===== config.mk =====
export PLATFORM = ihp-sg13g2
export DESIGN_NAME = modboard_route_ctrl
export DESIGN_NICKNAME = d
export VERILOG_FILES = /design/src/rtl/modboard_route_pkg.sv /design/src/rtl/modboard_route_spi_rx.sv /design/src/rtl/modboard_route_ctrl.sv
export SDC_FILE = /design/constraint.sdc
export NUM_CORES = 1
export LEC_CHECK = 0
export ABC_AREA = 1
export BUFFER_PORTS_ARGS = -buffer_cell sg13g2_buf_2
export CAP_MARGIN = 25
export CORE_MARGIN = 30
export CORE_UTILIZATION = 38
export CTS_CLUSTER_DIAMETER = 200
export DETAILED_ROUTE_END_ITERATION = 12
export GPL_ROUTABILITY_DRIVEN = 0
export PLACE_DENSITY = 0.66
export SYNTH_ARGS = -nofsm -noshare
export SYNTH_HDL_FRONTEND = slang
export SYNTH_SLANG_ARGS = --single-unit

===== constraint.sdc =====
create_clock -name clk -period 0.8 [get_ports clk]
set_input_delay 0.12 -clock clk [delete_from_list [all_inputs] [get_ports clk]]
set_output_delay 0.12 -clock clk [all_outputs]
set_load 0.005 [all_outputs]

===== src/rtl/modboard_route_pkg.sv =====
// Shared types and helpers for the modboard pin router.
package modboard_route_pkg;

  localparam int unsigned N_IN_DEF     = 8;
  localparam int unsigned N_OUT_DEF    = 4;
  localparam int unsigned DEAD_CYC_DEF = 4;

  typedef enum logic [1:0] {
    IDLE  = 2'd0,
    BREAK = 2'd1,
    DEAD  = 2'd2,
    MAKE  = 2'd3
  } route_state_t;

  // Ceiling log2; clog2(1) == 0.
  function automatic int unsigned clog2(input int unsigned n);
    int unsigned r;
    r = 0;
    while ((64'(1) << r) < 64'(n)) r++;
    return r;
  endfunction

  // Frame layout, MSB first: out_idx | en | src.
  function automatic int unsigned frame_w(input int unsigned oidx_w, input int unsigned sel_w);
    return oidx_w + 1 + sel_w;
  endfunction

  function automatic int unsigned src_lsb();
    return 0;
  endfunction

  function automatic int unsigned en_pos(input int unsigned sel_w);
    return sel_w;
  endfunction

  function automatic int unsigned oidx_lsb(input int unsigned sel_w);
    return sel_w + 1;
  endfunction

endpackage


===== src/rtl/modboard_route_spi_rx.sv =====
// Serial config receiver: synchronises the MCU port, shifts frames in and
// reports each completed frame as a one-cycle valid or error pulse.
module modboard_route_spi_rx
  import modboard_route_pkg::*;
#(
  parameter int unsigned N_IN   = N_IN_DEF,
  parameter int unsigned SEL_W  = 3,
  parameter int unsigned OIDX_W = 2
) (
  input  logic              clk,
  input  logic              rst_n,
  input  logic              cfg_cs_n,
  input  logic              cfg_sck,
  input  logic              cfg_sdi,
  output logic              frame_valid,
  output logic              frame_err,
  output logic [OIDX_W-1:0] frame_oidx,
  output logic              frame_en,
  output logic [SEL_W-1:0]  frame_src
);

  localparam int unsigned FRAME_W  = frame_w(OIDX_W, SEL_W);
  localparam int unsigned CNT_MAX  = FRAME_W + 1;
  localparam int unsigned CNT_W    = clog2(FRAME_W + 2);
  localparam int unsigned SRC_LSB  = src_lsb();
  localparam int unsigned EN_POS   = en_pos(SEL_W);
  localparam int unsigned OIDX_LSB = oidx_lsb(SEL_W);

  logic [1:0]         cs_sync;
  logic [1:0]         sck_sync;
  logic [1:0]         sdi_sync;
  logic               cs_q;
  logic               sck_q;
  logic [FRAME_W-1:0] shift_q;
  logic [CNT_W-1:0]   cnt_q;
  logic               cs_s;
  logic               sck_s;
  logic               sdi_s;
  logic               sck_rise;
  logic               cs_rise;
  logic               src_ok;
  logic               len_ok;

  assign cs_s     = cs_sync[1];
  assign sck_s    = sck_sync[1];
  assign sdi_s    = sdi_sync[1];
  assign sck_rise = sck_s & ~sck_q;
  assign cs_rise  = cs_s & ~cs_q;
  assign len_ok   = (cnt_q == CNT_W'(FRAME_W));

  // Range check only needed when SEL_W can encode more sources than exist.
  if ((64'(1) << SEL_W) <= 64'(N_IN)) begin : g_src_full
    assign src_ok = 1'b1;
  end else begin : g_src_chk
    assign src_ok = (32'(shift_q[SRC_LSB +: SEL_W]) < N_IN);
  end

  // Two-flop synchronisers plus one delay stage for edge detection.
  always_ff @(posedge clk or negedge rst_n) begin
    if (!rst_n) begin
      cs_sync  <= 2'b11;
      sck_sync <= 2'b00;
      sdi_sync <= 2'b00;
      cs_q     <= 1'b1;
      sck_q    <= 1'b0;
    end else begin
      cs_sync  <= {cs_sync[0], cfg_cs_n};
      sck_sync <= {sck_sync[0], cfg_sck};
      sdi_sync <= {sdi_sync[0], cfg_sdi};
      cs_q     <= cs_s;
      sck_q    <= sck_s;
    end
  end

  // Shift in on SCK rise while selected; count saturates one past a full frame.
  always_ff @(posedge clk or negedge rst_n) begin
    if (!rst_n) begin
      shift_q <= '0;
      cnt_q   <= '0;
    end else if (cs_s) begin
      cnt_q <= '0;
    end else if (sck_rise) begin
      shift_q <= {shift_q[FRAME_W-2:0], sdi_s};
      if (cnt_q != CNT_W'(CNT_MAX)) cnt_q <= cnt_q + CNT_W'(1);
    end
  end

  // Judge the frame when chip select is released.
  always_ff @(posedge clk or negedge rst_n) begin
    if (!rst_n) begin
      frame_valid <= 1'b0;
      frame_err   <= 1'b0;
      frame_oidx  <= '0;
      frame_en    <= 1'b0;
      frame_src   <= '0;
    end else begin
      frame_valid <= cs_rise & len_ok & src_ok;
      frame_err   <= cs_rise & ~(len_ok & src_ok);
      if (cs_rise) begin
        frame_oidx <= shift_q[OIDX_LSB +: OIDX_W];
        frame_en   <= shift_q[EN_POS];
        frame_src  <= shift_q[SRC_LSB +: SEL_W];
      end
    end
  end

endmodule


===== src/rtl/modboard_route_ctrl.sv =====
// N_IN x N_OUT pin router with serially configured, break-before-make routes.
module modboard_route_ctrl
  import modboard_route_pkg::*;
#(
  parameter int unsigned N_IN     = N_IN_DEF,
  parameter int unsigned N_OUT    = N_OUT_DEF,
  parameter int unsigned SEL_W    = clog2(N_IN),
  parameter int unsigned OIDX_W   = clog2(N_OUT),
  parameter int unsigned DEAD_CYC = DEAD_CYC_DEF
) (
  input  logic             clk,
  input  logic             rst_n,
  input  logic             cfg_cs_n,
  input  logic             cfg_sck,
  input  logic             cfg_sdi,
  input  logic             err_clr,
  input  logic [N_IN-1:0]  pins_in,
  output logic [N_OUT-1:0] pins_out,
  output logic [N_OUT-1:0] pins_oe,
  output logic             busy,
  output logic             cfg_err,
  output logic             cfg_ovf
);

  localparam int unsigned DC_W = (clog2(DEAD_CYC) > 0) ? clog2(DEAD_CYC) : 1;

  logic              rx_valid;
  logic              rx_err;
  logic [OIDX_W-1:0] rx_oidx;
  logic              rx_en;
  logic [SEL_W-1:0]  rx_src;

  logic              pend_full;
  logic [OIDX_W-1:0] pend_oidx;
  logic              pend_en;
  logic [SEL_W-1:0]  pend_src;
  logic              pop;

  route_state_t      state;
  logic [OIDX_W-1:0] w_oidx;
  logic              w_en;
  logic [SEL_W-1:0]  w_src;
  logic [DC_W-1:0]   dead_cnt;
  logic [SEL_W-1:0]  sel [N_OUT];

  modboard_route_spi_rx #(
    .N_IN   (N_IN),
    .SEL_W  (SEL_W),
    .OIDX_W (OIDX_W)
  ) u_rx (
    .clk         (clk),
    .rst_n       (rst_n),
    .cfg_cs_n    (cfg_cs_n),
    .cfg_sck     (cfg_sck),
    .cfg_sdi     (cfg_sdi),
    .frame_valid (rx_valid),
    .frame_err   (rx_err),
    .frame_oidx  (rx_oidx),
    .frame_en    (rx_en),
    .frame_src   (rx_src)
  );

  assign pop = (state == IDLE) && pend_full;

  // One-deep pending slot; a post in the pop cycle refills it without overflow.
  always_ff @(posedge clk or negedge rst_n) begin
    if (!rst_n) begin
      pend_full <= 1'b0;
      pend_oidx <= '0;
      pend_en   <= 1'b0;
      pend_src  <= '0;
    end else if (rx_valid) begin
      pend_full <= 1'b1;
      pend_oidx <= rx_oidx;
      pend_en   <= rx_en;
      pend_src  <= rx_src;
    end else if (pop) begin
      pend_full <= 1'b0;
    end
  end

  // Sticky flags; a new event wins over a coincident clear.
  always_ff @(posedge clk or negedge rst_n) begin
    if (!rst_n) begin
      cfg_err <= 1'b0;
      cfg_ovf <= 1'b0;
    end else begin
      if (rx_err)       cfg_err <= 1'b1;
      else if (err_clr) cfg_err <= 1'b0;
      if (rx_valid && pend_full && !pop) cfg_ovf <= 1'b1;
      else if (err_clr)                  cfg_ovf <= 1'b0;
    end
  end

  // Break/dead/make sequencer; touches only the addressed output.
  always_ff @(posedge clk or negedge rst_n) begin
    if (!rst_n) begin
      state    <= IDLE;
      busy     <= 1'b0;
      w_oidx   <= '0;
      w_en     <= 1'b0;
      w_src    <= '0;
      dead_cnt <= '0;
      pins_oe  <= '0;
      for (int k = 0; k < int'(N_OUT); k++) sel[k] <= '0;
    end else begin
      case (state)
        IDLE: begin
          if (pend_full) begin
            w_oidx <= pend_oidx;
            w_en   <= pend_en;
            w_src  <= pend_src;
            busy   <= 1'b1;
            state  <= BREAK;
          end
        end
        BREAK: begin
          pins_oe[w_oidx] <= 1'b0;
          dead_cnt        <= DC_W'(DEAD_CYC - 1);
          state           <= DEAD;
        end
        DEAD: begin
          if (dead_cnt == '0) state <= MAKE;
          else                dead_cnt <= dead_cnt - DC_W'(1);
        end
        MAKE: begin
          sel[w_oidx]     <= w_src;
          pins_oe[w_oidx] <= w_en;
          busy            <= 1'b0;
          state           <= IDLE;
        end
        default: begin
          busy  <= 1'b0;
          state <= IDLE;
        end
      endcase
    end
  end

  // Combinational output mux; disabled outputs drive 0.
  always_comb begin
    pins_out = '0;
    for (int k = 0; k < int'(N_OUT); k++) begin
      pins_out[k] = pins_oe[k] ? pins_in[sel[k]] : 1'b0;
    end
  end

endmodule


== After elaboration in Yosys (flattened, before gate mapping) ==
Index checks and enable logic that the tools add are counted.

* Output and inout port bits: 11
* Bits of input ports: 14
* Register bits after elaboration: 61

* Muxes and demuxes: 34
* Magnitude comparators: 8
* Add/subtract/negate cells: 2
* Reduce and logical (&&, ||, !) cells: 22
* Bitwise logic cells: 11
* Equal/unequal tests: 8

{| class="wikitable"
|+ Operators with widths
! kind !! count
|-
| < comparator 3 x 4 -> 1 bit (second input constant) || 4
|-
| nonzero test 2 bit || 8
|-
| 2-to-1 mux 1 bit || 15
|-
| binary-select mux 1 bit (select 3 bit) || 4
|-
| bitwise mux 12 bit || 1
|-
| 2-to-1 mux 3 bit || 4
|-
| AND reduction 2 bit || 6
|-
| one-hot mux 2 bit (4 select lines) || 1
|-
| one-hot mux 4 bit (2 select lines) || 1
|-
| demux 3 bit (select 2 bit) || 1
|-
| 2-to-1 mux 2 bit || 3
|-
| inequality test 2 bit (second input constant) || 3
|-
| logical AND 1 bit || 5
|-
| AND 1 bit || 4
|-
| AND 4 bit || 1
|-
| bitwise mux 4 bit || 1
|-
| equality test 2 bit (second input constant) || 2
|-
| zero test 2 bit || 2
|-
| NOT 1 bit || 4
|-
| NOT 4 bit || 1
|-
| one-hot mux 2 bit (2 select lines) || 1
|-
| adder 3 x 1 -> 3 bit (second input constant) || 1
|-
| equality test 3 bit (second input constant) || 1
|-
| greater-or-equal comparator 3 bit (second input constant) || 1
|-
| other kinds (10) || 10
|}

== Logic depth before layout (Yosys ltp) ==
Gate-level depths: netlist of run 1.

* Depth in word-level cells: 7
* Mapped depth: 6
* Depth with buffers taken out: 6

== Cells and area by module ==
From an unflattened synthesis of run 1, not the netlist that was laid out.

* Cell total of the unflattened synthesis: 299
* Area total of the unflattened synthesis: 4966.0 µm²

{| class="wikitable"
|+ By module, submodules not included
! module !! cells each !! area each (µm²) !! instances !! seq. area each (µm²)
|-
| modboard_route_ctrl || 217 || 3276.8 || 1 || 1763.6
|-
| modboard_route_spi_rx || 82 || 1689.2 || 1 || 1224.7
|}

== Least setup slack after synthesis of run 1 ==
Ideal clock, no wire load.

* Path kind: flip-flop to flip-flop
* Start point: reg state[1]
* End point: reg sel[6] (netlist name)
* Period minus slack after synthesis: 728 ps
* Setup time: 128 ps
* Slack: 72 ps
* Data required time: 672 ps
* Stages on the path, launching flop included: 5
* Arrival time: 600 ps
* Cells stage by stage: dfrbpq_1 > nand2_2 > nor3_2 > nand2_1 > o21ai_1

* Longest elaborated chain between the ends: 1

{| class="wikitable"
|+ RTL lines
! what !! RTL line !! source
|-
| start: declaration || modboard_route_ctrl.sv:39 || <nowiki>route_state_t state;</nowiki>
|-
| start signal: assignment || modboard_route_ctrl.sv:98 || <nowiki>state <= IDLE;</nowiki>
|-
| start signal: assignment || modboard_route_ctrl.sv:114 || <nowiki>state <= BREAK;</nowiki>
|-
| start signal: assignment || modboard_route_ctrl.sv:120 || <nowiki>state <= DEAD;</nowiki>
|-
| equality test 2 bit || modboard_route_ctrl.sv:107 || <nowiki>case (state)</nowiki>
|-
| end signal: indexed assignment || modboard_route_ctrl.sv:127 || <nowiki>sel[w_oidx] <= w_src;</nowiki>
|-
| end: declaration || modboard_route_ctrl.sv:44 || <nowiki>logic [SEL_W-1:0] sel [N_OUT];</nowiki>
|}

No other way between the ends.
A chain may end at the register's enable or synchronous reset.

== Worst setup path after layout of run 1 ==
* Start point: reg sel[2] (netlist name)
* End point: out pins_out[3]

* Longest elaborated chain between the ends: 3

{| class="wikitable"
|+ RTL lines
! what !! RTL line !! source
|-
| binary-select mux 1 bit (select 3 bit) || modboard_route_ctrl.sv:144 || <nowiki>pins_out[k] = pins_oe[k] ? pins_in[sel[k]] : 1'b0;</nowiki>
|-
| 2-to-1 mux 1 bit (not written as such) || modboard_route_ctrl.sv:144 ||
|-
| 2-to-1 mux 1 bit || modboard_route_ctrl.sv:144 ||
|-
| end: declaration || modboard_route_ctrl.sv:18 || <nowiki>output logic [N_OUT-1:0] pins_out,</nowiki>
|}

No other way between the ends. The select of a mux whose other input is x is not followed.

==> flow_summary.yaml, run 1 <==
route:
  metal4WireLength_um: 197
  drt-pass1-iter-count: 4
  metal3WireLength_um: 3298
  vias: 2126
  drc: 0
  ant_nets: 0
  wl_metal2_um: 4764
  wl_per_cell_um: 21.57
  drtIter0Drc: 68
  routed_wl_um: 8261
  vias_per_cell: 5.551
critical_path:
  worst-endpoint-required_ps: 680
  cp-start-kind: "flip-flop"
  crit_path_max_incr_delay_ps: 220
  worstSetupPathType: "flip-flop to primary output"
  slowest_stage: "dfrbpq_2"
  path_cells: "nor2_2, nor2b_1, nand2_1, nand3_1, nand2_1, nor2b_1, buf_2"
  r2r-start: "state[0]$_DFFE_PN0P_"
  reg2reg_depth: 6
  end_kind: "primary output"
  startpoint: "sel[2]$_DFFE_PN0P_"
  ff2ff_setup_slack_ps: -50
  worstPathMaxFanout: 6
  cp.arrival_ps: 950
clock_network:
  cts_made_buffers: 17
  clk_path_buf_depth: 2
  path_clk_slew_ps: 30
  clock_latency_ps: 330
  tritoncts: "built"
  clkSinkCount: 61
  htreeDepth: 4
  clockRootBuffer: "buf_4"
logic_synthesis:
  ys_seq_area_frac: 0.6123
  synth_area_per_cell_um2: 16.95
  synthTopCellsByCount: "nand2_1, dfrbpq_1, inv_1, o21ai_1, nand3_1"
  synthDistinctLibCells: 20
  synthTopCellsByArea: "dfrbpq_1, nand2_1, o21ai_1"
  synth.top_cell.area_share: 0.6123
  yosysTopAreaCell: "dfrbpq_1"
  netlist_area_mm2: 0.004881
  ys.flop_type: "dfrbpq_1"
  synth_cells: 288
  ys_seq_elements: 61
  yosysMostFrequentCell: "nand2_1"
  synth_fp_nets: 302
  yosys_warnings: 1
sta:
  finalClockSkew_ps: 3.208
  finalCritPeriodShare: 1.343
  drv_fanout: 1
  slew_headroom: 0.9262
  maxSlewViolCount: 0
  finalHoldViolCount: 0
  fin_ws_ps: -274.4
  rsz0062_at_grt: "yes"
  tightest_slew_ps: 184.9
  timing.hold.ws_ps: 116.6
  fmax_ghz: 0.9308
  fin_tns_setup_ps: -1239
  finalSetupViolCount: 11
  period_needed_ps: 1074
placed_design:
  pre_cts_slack_ps: -33.46
  numPortBuffers: 24
  dpl.hpwl_um: 6132
  dpl_cell_area_mm2: 0.005429
global_routing:
  antenna_found_initial: 0
  grt_max_degree: 17
  grt_pass1_vias: 2133
  grt_remaining_overflow: 0
  grt_util_all_layers: 0.03824
  grt_pass1_wl_um: 13080
cells_and_area:
  multi_input_area_mm2: 0.001678
  design_area_mm2: 0.006182
  final_layout_size_suffix_gt1_frac: 0.2689
  diodes: 0
  area_delta_synth_final_pct: 26.65
  fill_cells: 699
  final_core_util: 0.4999
  fin_nets: 396
  register_area_mm2: 0.003003
status:
  outcome: "complete, but fails checks"
  violations: "max-fanout violations, negative setup slack"
floorplan:
  taps: 0
  initial_core_util: 0.3947
  die_y_um: 173.3
  die_w_um: 173.3
  num_io_pins: 25
  die-area_mm2: 0.03004
  core_area_mm2: 0.01237
  rows: 29
power:
  leakage_nw: 426.1
  powerDensity_mw_per_mm2: 1237
  peakVddDrop_uv: 8821
worst_hold_path:
  min_path_type: "primary input to async pin"
run:
  drv_cap: 0
cell families after synthesis:
family	count (synthesis)	synth area share
simple gates	127	0.2130
flops	61	0.6123
buf+inv	47	0.05836
compound gates	45	0.08662
mux	8	0.02974
per-stage QoR:
step | power [mW] | instances
5_1_grt | 7.927 | 383
3_5_place_dp | 5.226 | 341
4_1_cts | 7.640 | 374
6_report | 7.645 | 383
3_3_place_gp | 5.203 | 341
2_1_floorplan | 4.929 | 288
worst paths after layout:
| kind | to |
|---|---|
| setup / recovery | pins_out[3] |
| hold / removal | u_rx.frame_en$_DFFE_PN0P_ |
| setup reg to reg | sel[1]$_DFFE_PN0P_ |
| hold reg to reg | u_rx.sck_sync[1]$_DFF_PN0_ |
| max in group asynchronous | pins_oe[3]$_DFFE_PN0P_ |
| min in group clk | u_rx.sck_sync[1]$_DFF_PN0_ |
metal layers:
layer | track usage | vias to the layer above | part of all wire
Metal1 | - | 1171 | -
Metal2 | 0.1004 | 918 | 0.58
Metal3 | 0.05738 | 37 | 0.40
Metal4 | 0 | 0 | 0.024
Metal5 | 0 | - | 0
cells in the final DEF (no fill, tap or decap), drive strengths merged:
cell / count
buf: 92
nand2: 72
dfrbpq: 61
inv: 46
o21ai: 34
nand3: 19
nor2: 16
nor2b: 10
mux2: 8
a21oi: 7
nor3: 7
a21o: 4
dlygate4sd3: 4
nand3b: 2
nand2b: 1
registers in the layout (all words and copies together) (netlist names), 3 cells and up:
register        cells
pend_src            3
pins_oe             4
sel                12
u_rx.cnt_q          3
u_rx.frame_src      3
u_rx.shift_q        6
w_src               3
where the power goes:
part           total (mW)  switching, mW  internal (mW)
combinational       0.704          0.363          0.341
sequential           4.59          0.101           4.49
clock                2.35          0.834           1.51
repair_timing:
item	4_1_cts	5_1_grt
setup endpoints to repair	14	32
hold buffers	4	0
pin swaps	4	5
setup buffers	9	9
hold endpoints to repair	5	0
gates resized for setup	18	24
area by class of cell:
type / instances / area share
timing repair buffer: 79 / 0.1347
clock buffer: 17 / 0.06340
sequential: 61 / 0.4858
clock inverter: 3 / 0.002642
multi-input combinational: 180 / 0.2715
inverter: 43 / 0.04197
worst max-delay path, delay by kind of cell, from the launching register on:
kind          cells  cell delay, ps
flops             1             220
buf+inv           1              90
simple gates      6             320
Note: power is estimated with default switching activity, not from simulation.
==> inputs of run 2 (changes only) <==
--- a/config.mk
+++ b/config.mk
@@ -13,6 +13,7 @@
 export CTS_CLUSTER_DIAMETER = 200
 export DETAILED_ROUTE_END_ITERATION = 12
 export GPL_ROUTABILITY_DRIVEN = 0
+export HOLD_SLACK_MARGIN = 0.15
 export PLACE_DENSITY = 0.66
 export SYNTH_ARGS = -nofsm -noshare
 export SYNTH_HDL_FRONTEND = slang
==> run 2 against run 1 <==
  * The run still ends with max-fanout violations, negative setup slack unresolved
  * Register-to-register slack about the same
  * Non-clock buffer count up 1
  * Global-route usage unchanged
  * Fmax up 0.25%
  * Clock skew about the same
  * Combinational power about the same
  * Sequential power about the same
  * Total power about the same
  * Critical path type unchanged
  * Largest cell class unchanged
==> flow_summary.yaml, run 2 (same netlist as run 1, synthesis figures left out) <==
clock_network:
  clock_latency_ps: 330
  clockRootBuffer: "buf_4"
  cts_made_buffers: 17
  clkSinkCount: 61
  clk_path_buf_depth: 2
  htreeDepth: 4
  tritoncts: "built"
  path_clk_slew_ps: 30
worst_hold_path:
  min_from: "u_rx.sck_sync[0]$_DFF_PN0_"
  min_to: "u_rx.sck_sync[1]$_DFF_PN0_"
  hold-path-cell-count: 0
  min_path_type: "flip-flop to flip-flop"
critical_path:
  end_kind: "primary output"
  r2r-start: "state[0]$_DFFE_PN0P_"
  worstPathMaxFanout: 6
  cp.arrival_ps: 950
  ff2ff_setup_slack_ps: -40
  worstSetupPathType: "flip-flop to primary output"
  path_cells: "nor2_2, nor2b_1, nand2_1, nand3_1, nand2_1, nor2b_1, buf_2"
  reg2reg_depth: 6
  crit_path_max_incr_delay_ps: 220
  timing.rr.end: "sel[1]$_DFFE_PN0P_"
  slowest_stage: "dfrbpq_2"
  worst-endpoint-required_ps: 680
  cp-start-kind: "flip-flop"
cells_and_area:
  diodes: 0
  final_layout_size_suffix_gt1_frac: 0.2682
  fill_cells: 697
  largestRegisters: "sel: 12 flops, u_rx.shift_q: 6 flops, pins_oe: 4 flops"
  mostFrequentLayoutCells: "nand2_1, dfrbpq_1, inv_1"
  layout_commonest_cell: "nand2_1"
  layout.cells.non_filler: 384
  fin_nets: 397
  design_area_mm2: 0.006198
  area_delta_synth_final_pct: 26.99
  largest_register_ffs: 12
  top_register: "sel"
  final_core_util: 0.5012
sta:
  drv_fanout: 1
  period_needed_ps: 1072
  fmax_ghz: 0.9331
  finalCritPeriodShare: 1.340
  finalClockSkew_ps: 2.788
  finalSetupViolCount: 9
  rsz0062_at_grt: "yes"
  maxSlewViolCount: 0
  finalHoldViolCount: 0
  fin_tns_setup_ps: -1204
  slew_headroom: 0.9261
  tightest_slew_ps: 185.4
  fin_ws_ps: -271.7
  timing.hold.ws_ps: 192.7
floorplan:
  taps: 0
  core_area_mm2: 0.01237
  rows: 29
  die_w_um: 173.3
  num_io_pins: 25
  die-area_mm2: 0.03004
  initial_core_util: 0.3947
  die_y_um: 173.3
route:
  drc: 0
  drt-pass1-iter-count: 4
  vias_per_cell: 5.529
  metal4WireLength_um: 263
  metal3WireLength_um: 3272
  drtIter0Drc: 75
  wl_metal2_um: 4677
  routed_wl_um: 8212
  wl_per_cell_um: 21.39
  ant_nets: 0
  vias: 2123
global_routing:
  grt_max_degree: 17
  grt_remaining_overflow: 0
  grt_pass1_vias: 2137
  grt_pass1_wl_um: 13080
  grt_util_all_layers: 0.03824
  antenna_found_initial: 0
power:
  leakage_nw: 425.7
  power_mw: 7.648
  powerDensity_mw_per_mm2: 1234
  peakVddDrop_uv: 8861
run:
  drv_cap: 0
status:
  violations: "max-fanout violations, negative setup slack"
  outcome: "complete, but fails checks"
placed_design:
  dpl_cell_area_mm2: 0.005429
  place_inst: 341
  dpl.hpwl_um: 6132
  numPortBuffers: 24
  pre_cts_slack_ps: -33.46
run 2: area by class of cell:
class	instances	area, µm²	share of cell area
repair buffers	80	849.1	0.1370
flip-flops and latches	61	3003	0.4845
clock inverters	3	16.33	0.002635
inverters	43	259.5	0.04186
clock buffers	17	391.9	0.06323
multi-input cells	180	1678	0.2708
run 2: where the power goes:
group | switching, mW | internal, mW
logic | 0.362 | 0.343
clock network | 0.834 | 1.51
registers | 0.102 | 4.49
total | 1.30 | 6.35
run 2: repair_timing:
action,in CTS,in global routing
hold buffers,5,0
hold endpoints to repair,26,0
gates resized for setup,18,24
pin swaps,4,5
endpoints found under the setup margin,14,32
setup buffers,9,9
run 2: worst max path at each step:
stage	from	slack [ps]	cells after the start	end
floorplan	state[1]$_DFFE_PN0P_	70	4	sel[6]$_DFFE_PN0P_
global route	sel[5]$_DFFE_PN0P_	-390	7	pins_out[2]
detailed placement	state[1]$_DFFE_PN0P_	-30	4	sel[6]$_DFFE_PN0P_
CTS	sel[2]$_DFFE_PN0P_	-310	7	pins_out[3]
finish	sel[2]$_DFFE_PN0P_	-270	7	pins_out[3]
global placement	sel[8]$_DFFE_PN0P_	1	7	pins_out[1]
run 2: worst max-delay path: cells and delay by family, from the launching register on:
family,cells,cell delay [ps]
simple gates,6,320
flops,1,220
buf+inv,1,90
run 2: layer usage:
metal / global-route usage / vias to the layer above / share of wire
Metal1: - / 1174 / -
Metal2: 0.1004 / 905 / 0.57
Metal3: 0.05738 / 44 / 0.40
Metal4: 0 / 0 / 0.032
Metal5: 0 / - / 0
==> inputs of run 3 (changes only) <==
--- a/config.mk
+++ b/config.mk
@@ -17,4 +17,5 @@
 export PLACE_DENSITY = 0.66
 export SYNTH_ARGS = -nofsm -noshare
 export SYNTH_HDL_FRONTEND = slang
+export SYNTH_HIERARCHICAL = 1
 export SYNTH_SLANG_ARGS = --single-unit
==> run 3 against run 2 <==
  * The run still ends with max-fanout violations, negative setup slack unresolved
  * Critical path depth down 1
  * Total power fell by 1.3%
  * Hold slack better by 2.7 ps
  * Routed wire length down 2.2%
  * Count of clock-buffer cells in the layout stayed put
  * Sequential share of layout area rose by 1.7 points
  * Core utilization is 3.6 points lower
  * Fmax is 1.1% lower
  * Critical path type unchanged
  * Highest routed layer unchanged
==> flow_summary.yaml, run 3 <==
route:
  metal3WireLength_um: 3156
  vias_per_cell: 5.539
  drc: 0
  wl_metal2_um: 4665
  routed_wl_um: 8029
  metal4WireLength_um: 207
  drt-pass1-iter-count: 4
  drtIter0Drc: 82
  ant_nets: 0
  vias: 2066
  wl_per_cell_um: 21.53
clock_network:
  clk_path_buf_depth: 2
  path_clk_slew_ps: 30
  clock_latency_ps: 330
  clockRootBuffer: "buf_4"
  clkSinkCount: 61
  htreeDepth: 4
  cts_made_buffers: 17
  tritoncts: "built"
worst_hold_path:
  min_path_type: "flip-flop to flip-flop"
logic_synthesis:
  synth_comb_area_leader: "simple AND/OR/NAND/NOR gates"
  synth_compound_area_frac: 0.08513
  netlist_area_mm2: 0.004966
  synthDistinctLibCells: 21
  synthMuxAreaShare: 0.02594
  yosysMostFrequentCell: "nand2_1"
  synth-simple-area-share: 0.2225
  synth-xor-area-share: 0
  yosysTopAreaCell: "dfrbpq_1"
  synth_fp_nets: 313
  ys.flop_type: "dfrbpq_1"
  synth_cells: 299
  ys_seq_elements: 61
  ys_seq_area_frac: 0.6018
  yosys_warnings: 4
  synth.top_cell.area_share: 0.6018
  synthTopCellsByArea: "dfrbpq_1, nand2_1, o21ai_1"
  synth_area_per_cell_um2: 16.61
  synthTopCellsByCount: "nand2_1, dfrbpq_1, inv_1, o21ai_1, nand3_1"
sta:
  fin_ws_ps: -283.1
  fin_tns_setup_ps: -1076
  slew_headroom: 0.9134
  finalClockSkew_ps: 5.065
  fmax_ghz: 0.9233
  drv_fanout: 1
  finalSetupViolCount: 4
  maxSlewViolCount: 0
  rsz0062_at_grt: "yes"
  finalHoldViolCount: 0
  timing.hold.ws_ps: 195.5
  period_needed_ps: 1083
  finalCritPeriodShare: 1.354
  tightest_slew_ps: 217.1
floorplan:
  initial_core_util: 0.3850
  core_area_mm2: 0.01290
  num_io_pins: 25
  die_w_um: 174.3
  die_y_um: 174.3
  taps: 0
  die-area_mm2: 0.03039
  rows: 30
critical_path:
  worstSetupPathType: "flip-flop to primary output"
  crit_top_cell: "nand3_1"
  slowest_stage: "dfrbpq_2"
  worst-endpoint-required_ps: 680
  end_kind: "primary output"
  cp-start-kind: "flip-flop"
  cp.arrival_ps: 960
  path_cells: "inv_4, nand2_2, nand3_1, nand3_1, nor2b_2, buf_2"
  worstPathMaxFanout: 6
  crit_path_max_incr_delay_ps: 220
power:
  power.share.clock: 0.309
  powerDensity_mw_per_mm2: 1258
  seqPwrFrac: 0.609
  leakage_nw: 461.7
  p_int_mw: 6.284
  swShare: 0.1670
  peakVddDrop_uv: 15880
  combPwrFrac: 0.082
  power.switching_mw: 1.260
global_routing:
  grt_pass1_vias: 2042
  grt_remaining_overflow: 0
  antenna_found_initial: 0
  grt_pass1_wl_um: 12870
  grt_max_degree: 17
  grt_util_all_layers: 0.03721
placed_design:
  numPortBuffers: 24
  pre_cts_slack_ps: 1.136
  dpl.hpwl_um: 6045
cells_and_area:
  fill_cells: 787
  largestRegisters: "sel: 12 flops, u_rx/shift_q: 6 flops, pins_oe: 4 flops"
  largest_register_ffs: 12
  area_delta_synth_final_pct: 20.75
  final_core_util: 0.4648
  fin_nets: 386
  register_area_mm2: 0.003006
  layout_commonest_cell: "nand2_1"
  multi_input_area_mm2: 0.001696
  diodes: 0
  top_register: "sel"
  mostFrequentLayoutCells: "nand2_1, dfrbpq_1, inv_1"
  final_layout_size_suffix_gt1_frac: 0.2654
status:
  violations: "max-fanout violations, negative setup slack"
  outcome: "complete, but fails checks"
run:
  drv_cap: 0
run 3: changes by cell type after synthesis, sizes merged:
cell   before  now
inv        43   46
mux2        8    7
nand2      72   81
nand3      19   20
nor2       16   21
nor3        7    0
nor4        0    1
run 3: timing repair:
item | CTS | global route
pin swaps | 1 | 6
endpoints found under the setup margin | 4 | 25
endpoints found under the hold margin | 17 | 0
gates cloned | 0 | 0
setup buffers | 3 | 3
gates resized for setup | 16 | 16
hold buffers | 5 | 0
run 3: path summary, 6_finish.rpt:
kind,start,end,slack (ps),cells after the start
min reg2reg,u_rx/sdi_sync[0]$_DFF_PN0_,u_rx/sdi_sync[1]$_DFF_PN0_,200,0
min,u_rx/sdi_sync[0]$_DFF_PN0_,u_rx/sdi_sync[1]$_DFF_PN0_,200,0
max,sel[8]$_DFFE_PN0P_,pins_out[1],-280,6
max reg2reg,state[1]$_DFFE_PN0P_,w_src[2]$_DFFE_PN0P_,40,6
min in group asynchronous,rst_n,dead_cnt[1]$_DFFE_PN0P_,400,2
max in group asynchronous,rst_n,sel[6]$_DFFE_PN0P_,110,3
run 3: layout make-up:
| type | instances | share of cell area |
|---|---|---|
| Clock buffer | 17 | 0.06536 |
| Clock inverter | 3 | 0.002723 |
| Inverter | 46 | 0.04781 |
| Multi-Input combinational cell | 188 | 0.2829 |
| Sequential cell | 61 | 0.5014 |
| Timing Repair Buffer | 58 | 0.09985 |
run 3: worst max-delay path: cells and delay by family (launching register included):
kind	cells	cell delay (ps)
buf+inv	2	120
flops	1	220
simple gates	4	300
run 3: metrics by stage:
stage	instance area (µm²)	cells	power, mW
4_1_cts	5933	370	7.582
5_1_grt	5997	373	7.832
6_report	5997	373	7.545
3_3_place_gp	5378	342	5.176
2_1_floorplan	4966	299	4.957
3_5_place_dp	5378	342	5.204
run 3: per-layer routing:
| layer | track usage | vias to the layer above | share of wire |
|---|---|---|---|
| Metal4 | 0 | 0 | 0.026 |
| Metal2 | 0.09625 | 881 | 0.58 |
| Metal5 | 0 | - | 0 |
| Metal1 | - | 1145 | - |
| Metal3 | 0.05699 | 40 | 0.39 |
run 3: logic make-up (layout without fill, tap and decap cells):
kind of cell,after synthesis,after routing
compound gates,45,45
buf+inv,50,124
flops,61,61
mux,7,7
simple gates,136,136
run 3: power groups by stage:
stage / Sequential, mW / Clock [mW] / Combinational (mW)
after floorplan: 4.60 / 0 / 0.353
after global placement: 4.62 / 0 / 0.561
after detailed placement: 4.63 / 0 / 0.578
after CTS: 4.59 / 2.39 / 0.599
after global routing: 4.61 / 2.53 / 0.692
final: 4.60 / 2.33 / 0.616
